File: config.mk
export PLATFORM = ihp-sg13g2
export DESIGN_NAME = wallace_product_accumulator
export DESIGN_NICKNAME = d
export VERILOG_FILES = /design/src/rtl/wallace_product_accumulator.sv
export SDC_FILE = /design/constraint.sdc
export NUM_CORES = 1
export LEC_CHECK = 0
export BUFFER_PORTS_ARGS = -buffer_cell sg13g2_buf_2
export CAP_MARGIN = 20
export CORE_UTILIZATION = 59
export CTS_BUF_LIST = sg13g2_buf_4 sg13g2_buf_8 sg13g2_buf_16
export DETAILED_ROUTE_END_ITERATION = 8
export GPL_TIMING_DRIVEN = 0
export PLACE_DENSITY = 0.84
export SLEW_MARGIN = 20
export SYNTH_ARGS = -nofsm -noshare
export SYNTH_HDL_FRONTEND = slang
export SYNTH_SLANG_ARGS = --single-unit
File: constraint.sdc
create_clock -name clk -period 2.35 [get_ports clk]
set_clock_uncertainty 0.1 [all_clocks]
set_input_delay 0.235 -clock clk [delete_from_list [all_inputs] [get_ports clk]]
set_output_delay 0.235 -clock clk [all_outputs]
set_load 0.05 [all_outputs]
File: src/rtl/wallace_product_accumulator.sv
// wallace_product_accumulator: registered CPA merge of sum/carry rows into a saturating run accumulator with valid/ready readout.
// Optional macro APPROX_ACC_EN: OR-combines the low APPROX_LSBS accumulator bits instead of adding them.
module wallace_product_accumulator #(
  parameter int LEN = 4,
  parameter int ACC_W = 24,
  parameter int APPROX_LSBS = 4
) (
  input  logic             clk,
  input  logic             rst,
  input  logic [15:0]      sum_in,
  input  logic [15:0]      carry_in,
  input  logic             in_valid,
  output logic             in_ready,
  output logic [ACC_W-1:0] acc_out,
  output logic             ovf_out,
  output logic             out_valid,
  input  logic             out_ready
);
  typedef enum logic [1:0] {ACCUM, DONE, CLEAR} state_t;
  localparam logic [7:0] LEN_C = 8'(LEN);
  state_t           state;
  logic [16:0]      prod_q;
  logic             p_vld;
  logic [7:0]       cnt;
  logic [ACC_W-1:0] acc;
  logic             ovf;
  logic [ACC_W-1:0] acc_nxt;
  logic             sat;
  logic             accept;
  logic [ACC_W:0]   prod_x;
  if (LEN < 1 || LEN > 255 || ACC_W < 17 || APPROX_LSBS < 0 || APPROX_LSBS > 16) begin : g_bad
    $error("wallace_product_accumulator: parameter out of range");
  end
  assign in_ready  = state == ACCUM && cnt < LEN_C;
  assign out_valid = state == DONE;
  assign acc_out   = acc;
  assign ovf_out   = ovf;
  assign accept    = in_valid & in_ready;
  assign prod_x    = (ACC_W+1)'(prod_q);
`ifdef APPROX_ACC_EN
  localparam int L = APPROX_LSBS;
  localparam logic [ACC_W:0] MASK = (ACC_W+1)'((64'd1 << L) - 64'd1);
  logic [ACC_W:0] hi;
  // low field is carry-free; saturation only looks at the exact upper part
  always_comb begin
    hi      = ({1'b0, acc} >> L) + (prod_x >> L);
    sat     = |(hi >> (ACC_W - L));
    acc_nxt = sat ? '1 : ACC_W'((hi << L) | (({1'b0, acc} | prod_x) & MASK));
  end
`else
  logic [ACC_W:0] sum;
  always_comb begin
    sum     = {1'b0, acc} + prod_x;
    sat     = sum[ACC_W];
    acc_nxt = sat ? '1 : sum[ACC_W-1:0];
  end
`endif
  always_ff @(posedge clk) begin
    if (rst) begin
      state  <= ACCUM;
      prod_q <= '0;
      p_vld  <= 1'b0;
      cnt    <= '0;
      acc    <= '0;
      ovf    <= 1'b0;
    end else begin
      p_vld <= accept;
      if (accept) begin
        prod_q <= 17'(sum_in) + 17'(carry_in);
        cnt    <= cnt + 8'd1;
      end
      if (state == CLEAR) begin
        acc <= '0;
        ovf <= 1'b0;
        cnt <= '0;
      end else if (p_vld) begin
        acc <= acc_nxt;
        ovf <= ovf | sat;
      end
      // DONE only once the last product has left the CPA register
      state <= state == ACCUM ? ((cnt == LEN_C && !p_vld) ? DONE : ACCUM)
             : state == DONE  ? (out_ready ? CLEAR : DONE)
             : ACCUM;
    end
  end
endmodule
==> metrics.txt, run 1 <==
worst-skew pair later-pin latency=0.24 ns; Tmin final=between 2 and 2.5 ns; cell area power density=around 240 mW/mm^2; share of post-route cells with drive strength above 1=0.147; worst-path cell chain=a22oi_1 -> nor4_2 -> or4_2 -> nand4_1 -> buf_4 -> a21o_2 -> a221oi_1 -> or2_1 -> buf_8 -> nor2b_2 -> buf_8 -> buf_16 -> buf_2 -> a221oi_1; post-synthesis register bit count=53; row cnt=28; Via density=5.95; Startpoint Class=register; Metal4 wire length=about 840 um; worst hold path class=in2reg; Tapcells=0; CTS buffer count=9; CTS sink count=53; CTS tree=built; first-pass GRT wire length=21600 um; crit end category=register; Metal3 WL=5610 um; CP delay by family, top=simple AND/OR/NAND/NOR gates; Metal2 WL=about 7000 um; Placed Cells=619; IO Port Bufs=slightly below 60; Iter 0 DRT Violations=roughly 330; die width=approximately 140 um; fin cells=approximately 630; final WL=approximately 13000 um; Cell variety after synth=37; Peak VDD IR=around 2.0 mV; P&R area growth vs syn=16.8%; cell area after synthesis=approximately 0.007 mm^2; Placer Congestion=0.509; Core ar.=approximately 0.011 mm^2; maximum root-to-sink buffer count=2; Nets=about 670; gr usage total=0.0918; Die ar.=just over 0.02 mm^2; max-cap violations=0; Worst-path clk slew=~0.050 ns; CTS Hold Bufs=0; n_diodes=0; H-Tree Depth=3; drc violations=0; Final Hold Viols=0; Synth Warn #=1; Max stage delay on crit path=0.22 ns; detail-routed net length per standard cell=between 20 and 25 um; period utilization=0.934; gr ovfl total=0; max-fanout violation count=0; outcome=finished, final reports clean; final setup fails=0; Slew Viols, Final=0; worst slew pin tran=0.325 ns; Crit-path slowest cell=dfrbpq_2; syn avg cell area=between 10 and 15 um^2; CP Data Required Time=~2.4 ns; Syn Inst Count=496; final core occ=0.713; I/O Pins=63; kind of critical path=reg2reg; largest net degree at the start of global routing=9; DR pass1 iterations=5; Die Y=about 140 um; Crit Path Max Fanout=8; Routed Antenna Nets=0; Final HPWL DP=around 11000 um; initial antenna violation count=0; Slew headroom=0.870; Initial Util=0.610; DR vias=3767; vias in the first global route=roughly 3600; clock root buffer=buf_4; LEAKAGE=between 200 and 250 nW; fmax=approximately 0.46 GHz; CP arrival=roughly 2.2 ns; sequential fraction of the synthesis area=0.372; Buffers & Inverters on Critical Path=5
## logic make-up (layout without fill, tap and decap cells)
| kind of cell | Yosys count | after routing | synth area share |
|---|---|---|---|
| AO/OA/AOI/OAI | 125 | 125 | 0.187 |
| XOR/XNOR | 52 | 52 | 0.108 |
| buffers and inverters | 69 | 154 | 0.0788 |
| flip-flops | 53 | 53 | 0.372 |
| multiplexers | 1 | 1 | 0.00260 |
| other | 1 | 53 | 0.00104 |
| AND/OR/NAND/NOR | 195 | 195 | 0.250 |
## flip-flops by register name, summed over array words and instances, names as in the netlist
name / count
p_vld: 1
state: 2
prod_q: 17
cnt: 8
ovf_out: 1
acc_out: 24
## per-stage QoR
stage	hold slack [ns]	setup slack [ns]	instance area [um^2]	TNS, ns	total power [mW]
6_report	0.0634	0.156	8150	0	1.96
5_1_grt	0.0484	-0.00639	8150	-0.0115	2.04
3_3_place_gp	0.165	0.347	7890	0	1.61
4_1_cts	0.0553	0.0591	8120	0	1.97
3_5_place_dp	0.167	0.0997	7970	0	1.63
2_1_floorplan	0.154	0.351	7350	0	1.54
## area by class of cell
cell class                      instances  area [um^2]
Sequential cell                        53         2600
Fill cell                             565         3280
Buffer                                 30          337
Tie cell                               53          385
Clock inverter                          3         16.3
Clock buffer                            9          131
Inverter                               39          212
Multi-Input combinational cell        373         3820
Timing Repair Buffer                   73          640
## path summary, 6_finish.rpt
path	from	endpoint	slack (ns)	depth (start not counted)
worst max-delay path	acc_out[0]	acc_out[6]	0.16	14
worst min-delay path	rst	p_vld	0.06	2
worst max register to register	acc_out[0]	acc_out[6]	0.16	14
worst min register to register	cnt[4]	cnt[4]	0.18	1
## Yosys cell counts
library cell	instances	share of area
a21oi_1	43	0.056
or3_1	1	0.0018
xnor2_1	34	0.071
and3_1	7	0.013
nor3_1	13	0.017
nor2b_2	1	0.0018
buf_4	4	0.0083
tiehi	1	0.0010
buf_2	2	0.0026
nand4_1	6	0.0094
nor2b_1	3	0.0039
dfrbpq_1	53	0.37
or4_2	1	0.0023
a22oi_1	7	0.011
nand2_1	51	0.053
and4_1	2	0.0042
or4_1	2	0.0042
nand3b_1	2	0.0036
buf_8	3	0.010
or2_1	8	0.010
a21o_2	1	0.0021
inv_1	39	0.030
a21oi_2	2	0.0042
buf_16	1	0.0065
a21o_1	8	0.015
a221oi_1	21	0.044
mux2_1	1	0.0026
xor2_1	18	0.037
nand2b_1	1	0.0013
o21ai_1	43	0.056
nand3_1	19	0.025
nor4_2	3	0.0094
nor4_1	5	0.0078
and2_1	31	0.040
nor3_2	1	0.0023
buf_1	20	0.021
nor2_1	38	0.040
## repair_timing
item                                   4_1_cts  5_1_grt
endpoints found under the hold margin        0        0
gates resized for setup                      0        6
setup endpoints to repair                    0       11
setup buffers                                0        2
## metal layers
metal,GRT usage,part of all wire,vias to the layer above
Metal4,0.00746,0.063,3
Metal5,0,0.0023,-
Metal3,0.131,0.42,145
Metal2,0.242,0.52,1659
Metal1,-,-,1960
## placed cells by master, fill, tap and decap left out
master / netlist / layout
buf_2: 2 / 63
tiehi: 1 / 53
nand2_1: 51 / 51
dfrbpq_1: 53 / 49
a21oi_1: 43 / 43
o21ai_1: 43 / 43
inv_1: 39 / 42
nor2_1: 38 / 38
xnor2_1: 34 / 34
buf_1: 20 / 32
and2_1: 31 / 31
a221oi_1: 21 / 21
nand3_1: 19 / 19
xor2_1: 18 / 18
nor3_1: 13 / 13
buf_4: 4 / 13
a21o_1: 8 / 8
or2_1: 8 / 8
and3_1: 7 / 7
a22oi_1: 7 / 7
nand4_1: 6 / 6
nor4_1: 5 / 5
dfrbpq_2: 0 / 4
nor4_2: 3 / 3
buf_8: 3 / 3
nor2b_1: 3 / 3
or4_1: 2 / 2
and4_1: 2 / 2
a21oi_2: 2 / 2
nand3b_1: 2 / 2
or4_2: 1 / 1
nor3_2: 1 / 1
mux2_1: 1 / 1
a21o_2: 1 / 1
nand2b_1: 1 / 1
nor2b_2: 1 / 1
buf_16: 1 / 1
or3_1: 1 / 1
## report_power, final
| part | internal [mW] | switching [mW] |
|---|---|---|
| registers | 1.28 | 0.0292 |
| logic | 0.130 | 0.188 |
| clock network | 0.145 | 0.194 |
Power figures use the tool's default switching activity.
==> run 2, diff against run 1 <==
Settings changed: CORE_UTILIZATION 59 to 40, PLACE_DENSITY 0.84 to 0.6.
==> run 2 against run 1 <==
Sequential power barely moved. Flip-flop and latch count did not move. Global-route usage fell by 2.4 points. Die area rose by 35%. Fmax rose by 0.75%. Final cell count rose by 0.47%. Power rose by 0.25%. Design area rose by 0.27%. Non-clock buffer count rose by 3. Critical path type unchanged. Largest power group unchanged.
==> metrics.txt, run 2 (synthesized netlist as in run 1, its figures left out) <==
die width=around 170 um; Sw Share=0.212; Die ar.=around 0.028 mm^2; total power=~2 mW; dpl cell area=approximately 0.008 mm^2; power share of the clock group=0.176; combinational power share=0.161; maximum root-to-sink buffer count=2; H-Tree Depth=3; cell area power density=241 mW/mm^2; Largest register FFs=24; CP arrival=around 2.2 ns; Peak VDD IR=3.53 mV; hold path endpoint=state[1]; P&R area growth vs syn=17.1%; fill count=about 1100; IO Port Bufs=59; Core ar.=around 0.017 mm^2; setup slack at placement=between 0.06 and 0.07 ns; worst slew pin tran=around 0.32 ns; Reg2Reg Setup Slack=about 0.17 ns; FF/Latch Area=~0.0026 mm^2; DR pass1 iterations=4; worst-skew pair later-pin latency=0.24 ns; Worst R2R End=acc_out[8]; detail-routed net length per standard cell=roughly 22 um; setup TNS=0 ns; CP Data Required Time=around 2.3 ns; Crit Reg-Reg Startpoint=acc_out[0]; final WL=approximately 14000 um; vias in the first global route=3616; I/O Pins=63; Nets=about 670; first-pass GRT wire length=~22000 um; Routed Antenna Nets=0; multi-input logic area=~0.0038 mm^2; Hold Startpoint=out_ready; Tmin final=2.18 ns; initial antenna violation count=0; WHS Path Cells=3; Tapcells=0; max-fanout violation count=0; gr ovfl total=0; Final Hold Viols=0; Slew Viols, Final=0; Via density=~5.7; commonest non-fill, non-tap cell in the layout=buf_2; period utilization=0.927; CTS buffer count=9; Worst-path clk slew=about 0.060 ns; Finished Cell Area=0.00817 mm^2; worst hold path class=in2reg; final core occ=0.483; share of post-route cells with drive strength above 1=0.146; Final HPWL DP=11200 um; DR vias=roughly 3600; sequential fraction of design power=0.663; most frequent cells in the layout=buf_2 (63), tiehi (53), nand2_1 (51); PnR worst setup slack=roughly 0.17 ns; CTS sink count=53; largest net degree at the start of global routing=9; max-cap violations=0; Worst R2R Path Depth=14; net switching power=0.416 mW; Pint=1.55 mW; fmax=around 0.46 GHz; row cnt=34; LEAKAGE=570 nW; critical path startpoint=acc_out[0]; Iter 0 DRT Violations=between 150 and 200; CTS tree=built; n_diodes=0; Die Y=between 150 and 200 um; Crit Path Max Fanout=8; Initial Util=0.413; Placer Congestion=0.501; final setup fails=0; gr usage total=0.0680; outcome=finished, final reports clean; Slew headroom=0.872; clock root buffer=buf_4; kind of critical path=reg2reg; crit end category=register; Startpoint Class=register; drc violations=0
[run 2: cell count changes in the layout (fill, tap and decap cells not counted), sizes merged]
cell / before / now
buf: 112 / 115
[run 2: area by class of cell]
type / count / share of cell area
plain buffers: 30 / 0.0413
clock buffers: 9 / 0.0160
clock inverters: 3 / 0.00200
inverters: 39 / 0.0260
multi-input cells: 373 / 0.468
flip-flops and latches: 53 / 0.319
tie cells: 53 / 0.0471
repair buffers: 76 / 0.0811
[run 2: worst max path at each step]
stage                        endpoint  slack [ns]  cells past startpoint
after global placement     acc_out[8]        0.31                     13
final                      acc_out[8]        0.17                     14
after floorplan           acc_out[15]        0.35                     13
after global routing       acc_out[8]       -0.02                     14
after detailed placement   acc_out[8]        0.07                     14
after CTS                  acc_out[8]        0.04                     14
[run 2: through the flow]
| step | std cells | hold slack, ns |
|---|---|---|
| 6_report | 636 | 0.0540 |
| 5_1_grt | 636 | 0.0367 |
| 4_1_cts | 631 | 0.0384 |
| 3_5_place_dp | 619 | 0.167 |
| 3_3_place_gp | 607 | 0.164 |
| 2_1_floorplan | 548 | 0.154 |
[run 2: layer usage]
metal	global-route usage	wire length (um)	vias up
Metal5	0	2	-
Metal4	0	464	2
Metal3	0.106	6100	72
Metal2	0.174	7150	1596
Metal1	-	-	1967
[run 2: power by group through the flow]
stage / Combinational, mW / Sequential, mW / Clock (mW)
after floorplan: 0.208 / 1.33 / 0
after global placement: 0.301 / 1.32 / 0
after detailed placement: 0.316 / 1.32 / 0
after CTS: 0.317 / 1.30 / 0.359
after global routing: 0.356 / 1.31 / 0.388
final: 0.316 / 1.30 / 0.347
[run 2: worst max-delay path, cell delays in order, from the launching register on]
cell and delay, ns:
dfrbpq_2 0.22, a22oi_1 0.14, nor4_2 0.19, or4_2 0.15
nand4_1 0.14, buf_4 0.13, a21o_2 0.15, a221oi_1 0.13
or2_1 0.12, buf_8 0.09, nor2b_2 0.04, buf_8 0.09
buf_16 0.07, buf_2 0.13, a221oi_1 0.15
[run 2: timing repair]
item	4_1_cts	5_1_grt
resized for setup	0	6
setup buffers	0	5
setup endpoints to repair	0	9
hold buffers	0	0
==> run 3, diff against run 2 <==
Settings changed: PLACE_DENSITY 0.6 to not set, PLACE_DENSITY_LB_ADDON set to 0.3.
==> run 3 against run 2 <==
Design area decreased by 0.51%. Die area is the same. Worst setup slack worse by 0.032 ns. First-iteration DRC count rose by 7.9%. Clock power is 1% higher.
==> metrics.txt, run 3 (synthesized netlist as in run 1, its figures left out) <==
CP delay by family, top=simple AND/OR/NAND/NOR gates; worst slew pin tran=around 0.33 ns; Crit Path Max Fanout=8; P&R area growth vs syn=16.5%; initial antenna violation count=0; max-cap violations=0; Iter 0 DRT Violations=about 200; maximum root-to-sink buffer count=2; row cnt=34; first-pass GRT wire length=roughly 22000 um; gr usage total=0.0679; Post-CTS Resized=0; Tmin final=approximately 2.2 ns; die width=~170 um; gr ovfl total=0; vias in the first global route=around 3600; setup TNS=0 ns; LEAKAGE=approximately 580 nW; outcome=finished, final reports clean; Initial Util=0.413; Crit-path slowest cell=dfrbpq_1; Worst-path clk slew=~0.06 ns; worst-path cell chain=a22oi_1 -> nor4_2 -> or4_2 -> nand4_1 -> buf_4 -> a21o_2 -> a221oi_1 -> or2_1 -> buf_8 -> nor2b_2 -> buf_8 -> buf_16 -> buf_2 -> a221oi_1; Startpoint Class=register; CP Data Required Time=between 2 and 2.5 ns; Metal2 WL=roughly 7100 um; cell area power density=between 200 and 250 mW/mm^2; unrepaired setup endpoints after global routing=no; Die Y=between 150 and 200 um; Reg2Reg Setup Slack=about 0.14 ns; clock root buffer=buf_4; Core ar.=~0.017 mm^2; CP arrival=roughly 2.2 ns; Placer Congestion=about 0.51; largest net degree at the start of global routing=9; Metal3 WL=approximately 6200 um; period utilization=0.940; Tapcells=0; CTS buffer count=9; DR vias=approximately 3600; Max stage delay on crit path=about 0.23 ns; detail-routed net length per standard cell=between 20 and 25 um; Peak VDD IR=~2.2 mV; PnR worst setup slack=between 0.1 and 0.15 ns; IO Port Bufs=59; Largest register FFs=24; crit end category=register; drc violations=0; DR pass1 iterations=4; CTS sink count=53; Slew Viols, Final=0; final setup fails=0; kind of critical path=reg2reg; Final HPWL DP=11000 um; Nets=666; I/O Pins=63; fmax=0.453 GHz; n_diodes=0; CTS tree=built; share of post-route cells with drive strength above 1=0.143; CTS Hold Bufs=0; final WL=13600 um; Slew headroom=0.869; Die ar.=0.0279 mm^2; total power=1.97 mW; Metal4 wire length=roughly 290 um; worst-skew pair later-pin latency=around 0.24 ns; post-CTS setup buffers=0; Final Hold Viols=0; most frequent cells in the layout=buf_2 (63), tiehi (53), dfrbpq_1 (52); Buffers & Inverters on Critical Path=5; H-Tree Depth=3; commonest non-fill, non-tap cell in the layout=buf_2; Via density=between 5 and 6; setup slack at placement=between 0.1 and 0.15 ns; worst hold path class=in2reg; Routed Antenna Nets=0; Finished Cell Area=a little over 0.008 mm^2; max-fanout violation count=0; dpl cell area=roughly 0.008 mm^2
## run 3: changes by cell type in the layout (fill, tap and decap cells not counted), sizes merged
| cell | delta |
|---|---|
| buf | -5 |
## run 3: worst paths after layout
check / start / endpoint / depth (start not counted)
min: out_ready / state[1] / 3
max reg2reg: prod_q[0] / acc_out[6] / 14
min reg2reg: cnt[4] / cnt[4] / 1
max: prod_q[0] / acc_out[6] / 14
## run 3: layout make-up
class / count / area [um^2]
fillers: 1048 / 8780
multi-input cells: 373 / 3820
flip-flops and latches: 53 / 2600
repair buffers: 71 / 626
tie cells: 53 / 385
plain buffers: 30 / 337
inverters: 39 / 212
clock buffers: 9 / 131
clock inverters: 3 / 16.3
## run 3: metal layers
layer,vias to the layer above,part of all wire,global-route usage
Metal1,1955,-,-
Metal5,-,0,0
Metal3,59,0.45,0.108
Metal4,0,0.021,0.000164
Metal2,1595,0.52,0.171
## run 3: power breakdown
group          total, mW  internal, mW  switching, mW
clock              0.352         0.146          0.206
sequential          1.30          1.27         0.0290
combinational      0.316         0.129          0.186
total               1.97          1.55          0.422
## run 3: worst reg2reg max path, stage by stage (launching register included)
cell and delay, ns:
dfrbpq_1 0.23, a22oi_1 0.15, nor4_2 0.16, or4_2 0.14, nand4_1 0.15, buf_4 0.14, a21o_2 0.16, a221oi_1 0.13
or2_1 0.12, buf_8 0.09, nor2b_2 0.04, buf_8 0.09, buf_16 0.08, buf_2 0.13, a221oi_1 0.16
## run 3: per-stage QoR
step / hold slack (ns) / std cells / util
6_report: 0.0625 / 631 / 0.481
5_1_grt: 0.0444 / 631 / 0.481
4_1_cts: 0.0472 / 631 / 0.480
3_5_place_dp: 0.165 / 619 / 0.472
3_3_place_gp: 0.164 / 607 / 0.467
2_1_floorplan: 0.154 / 548 / -
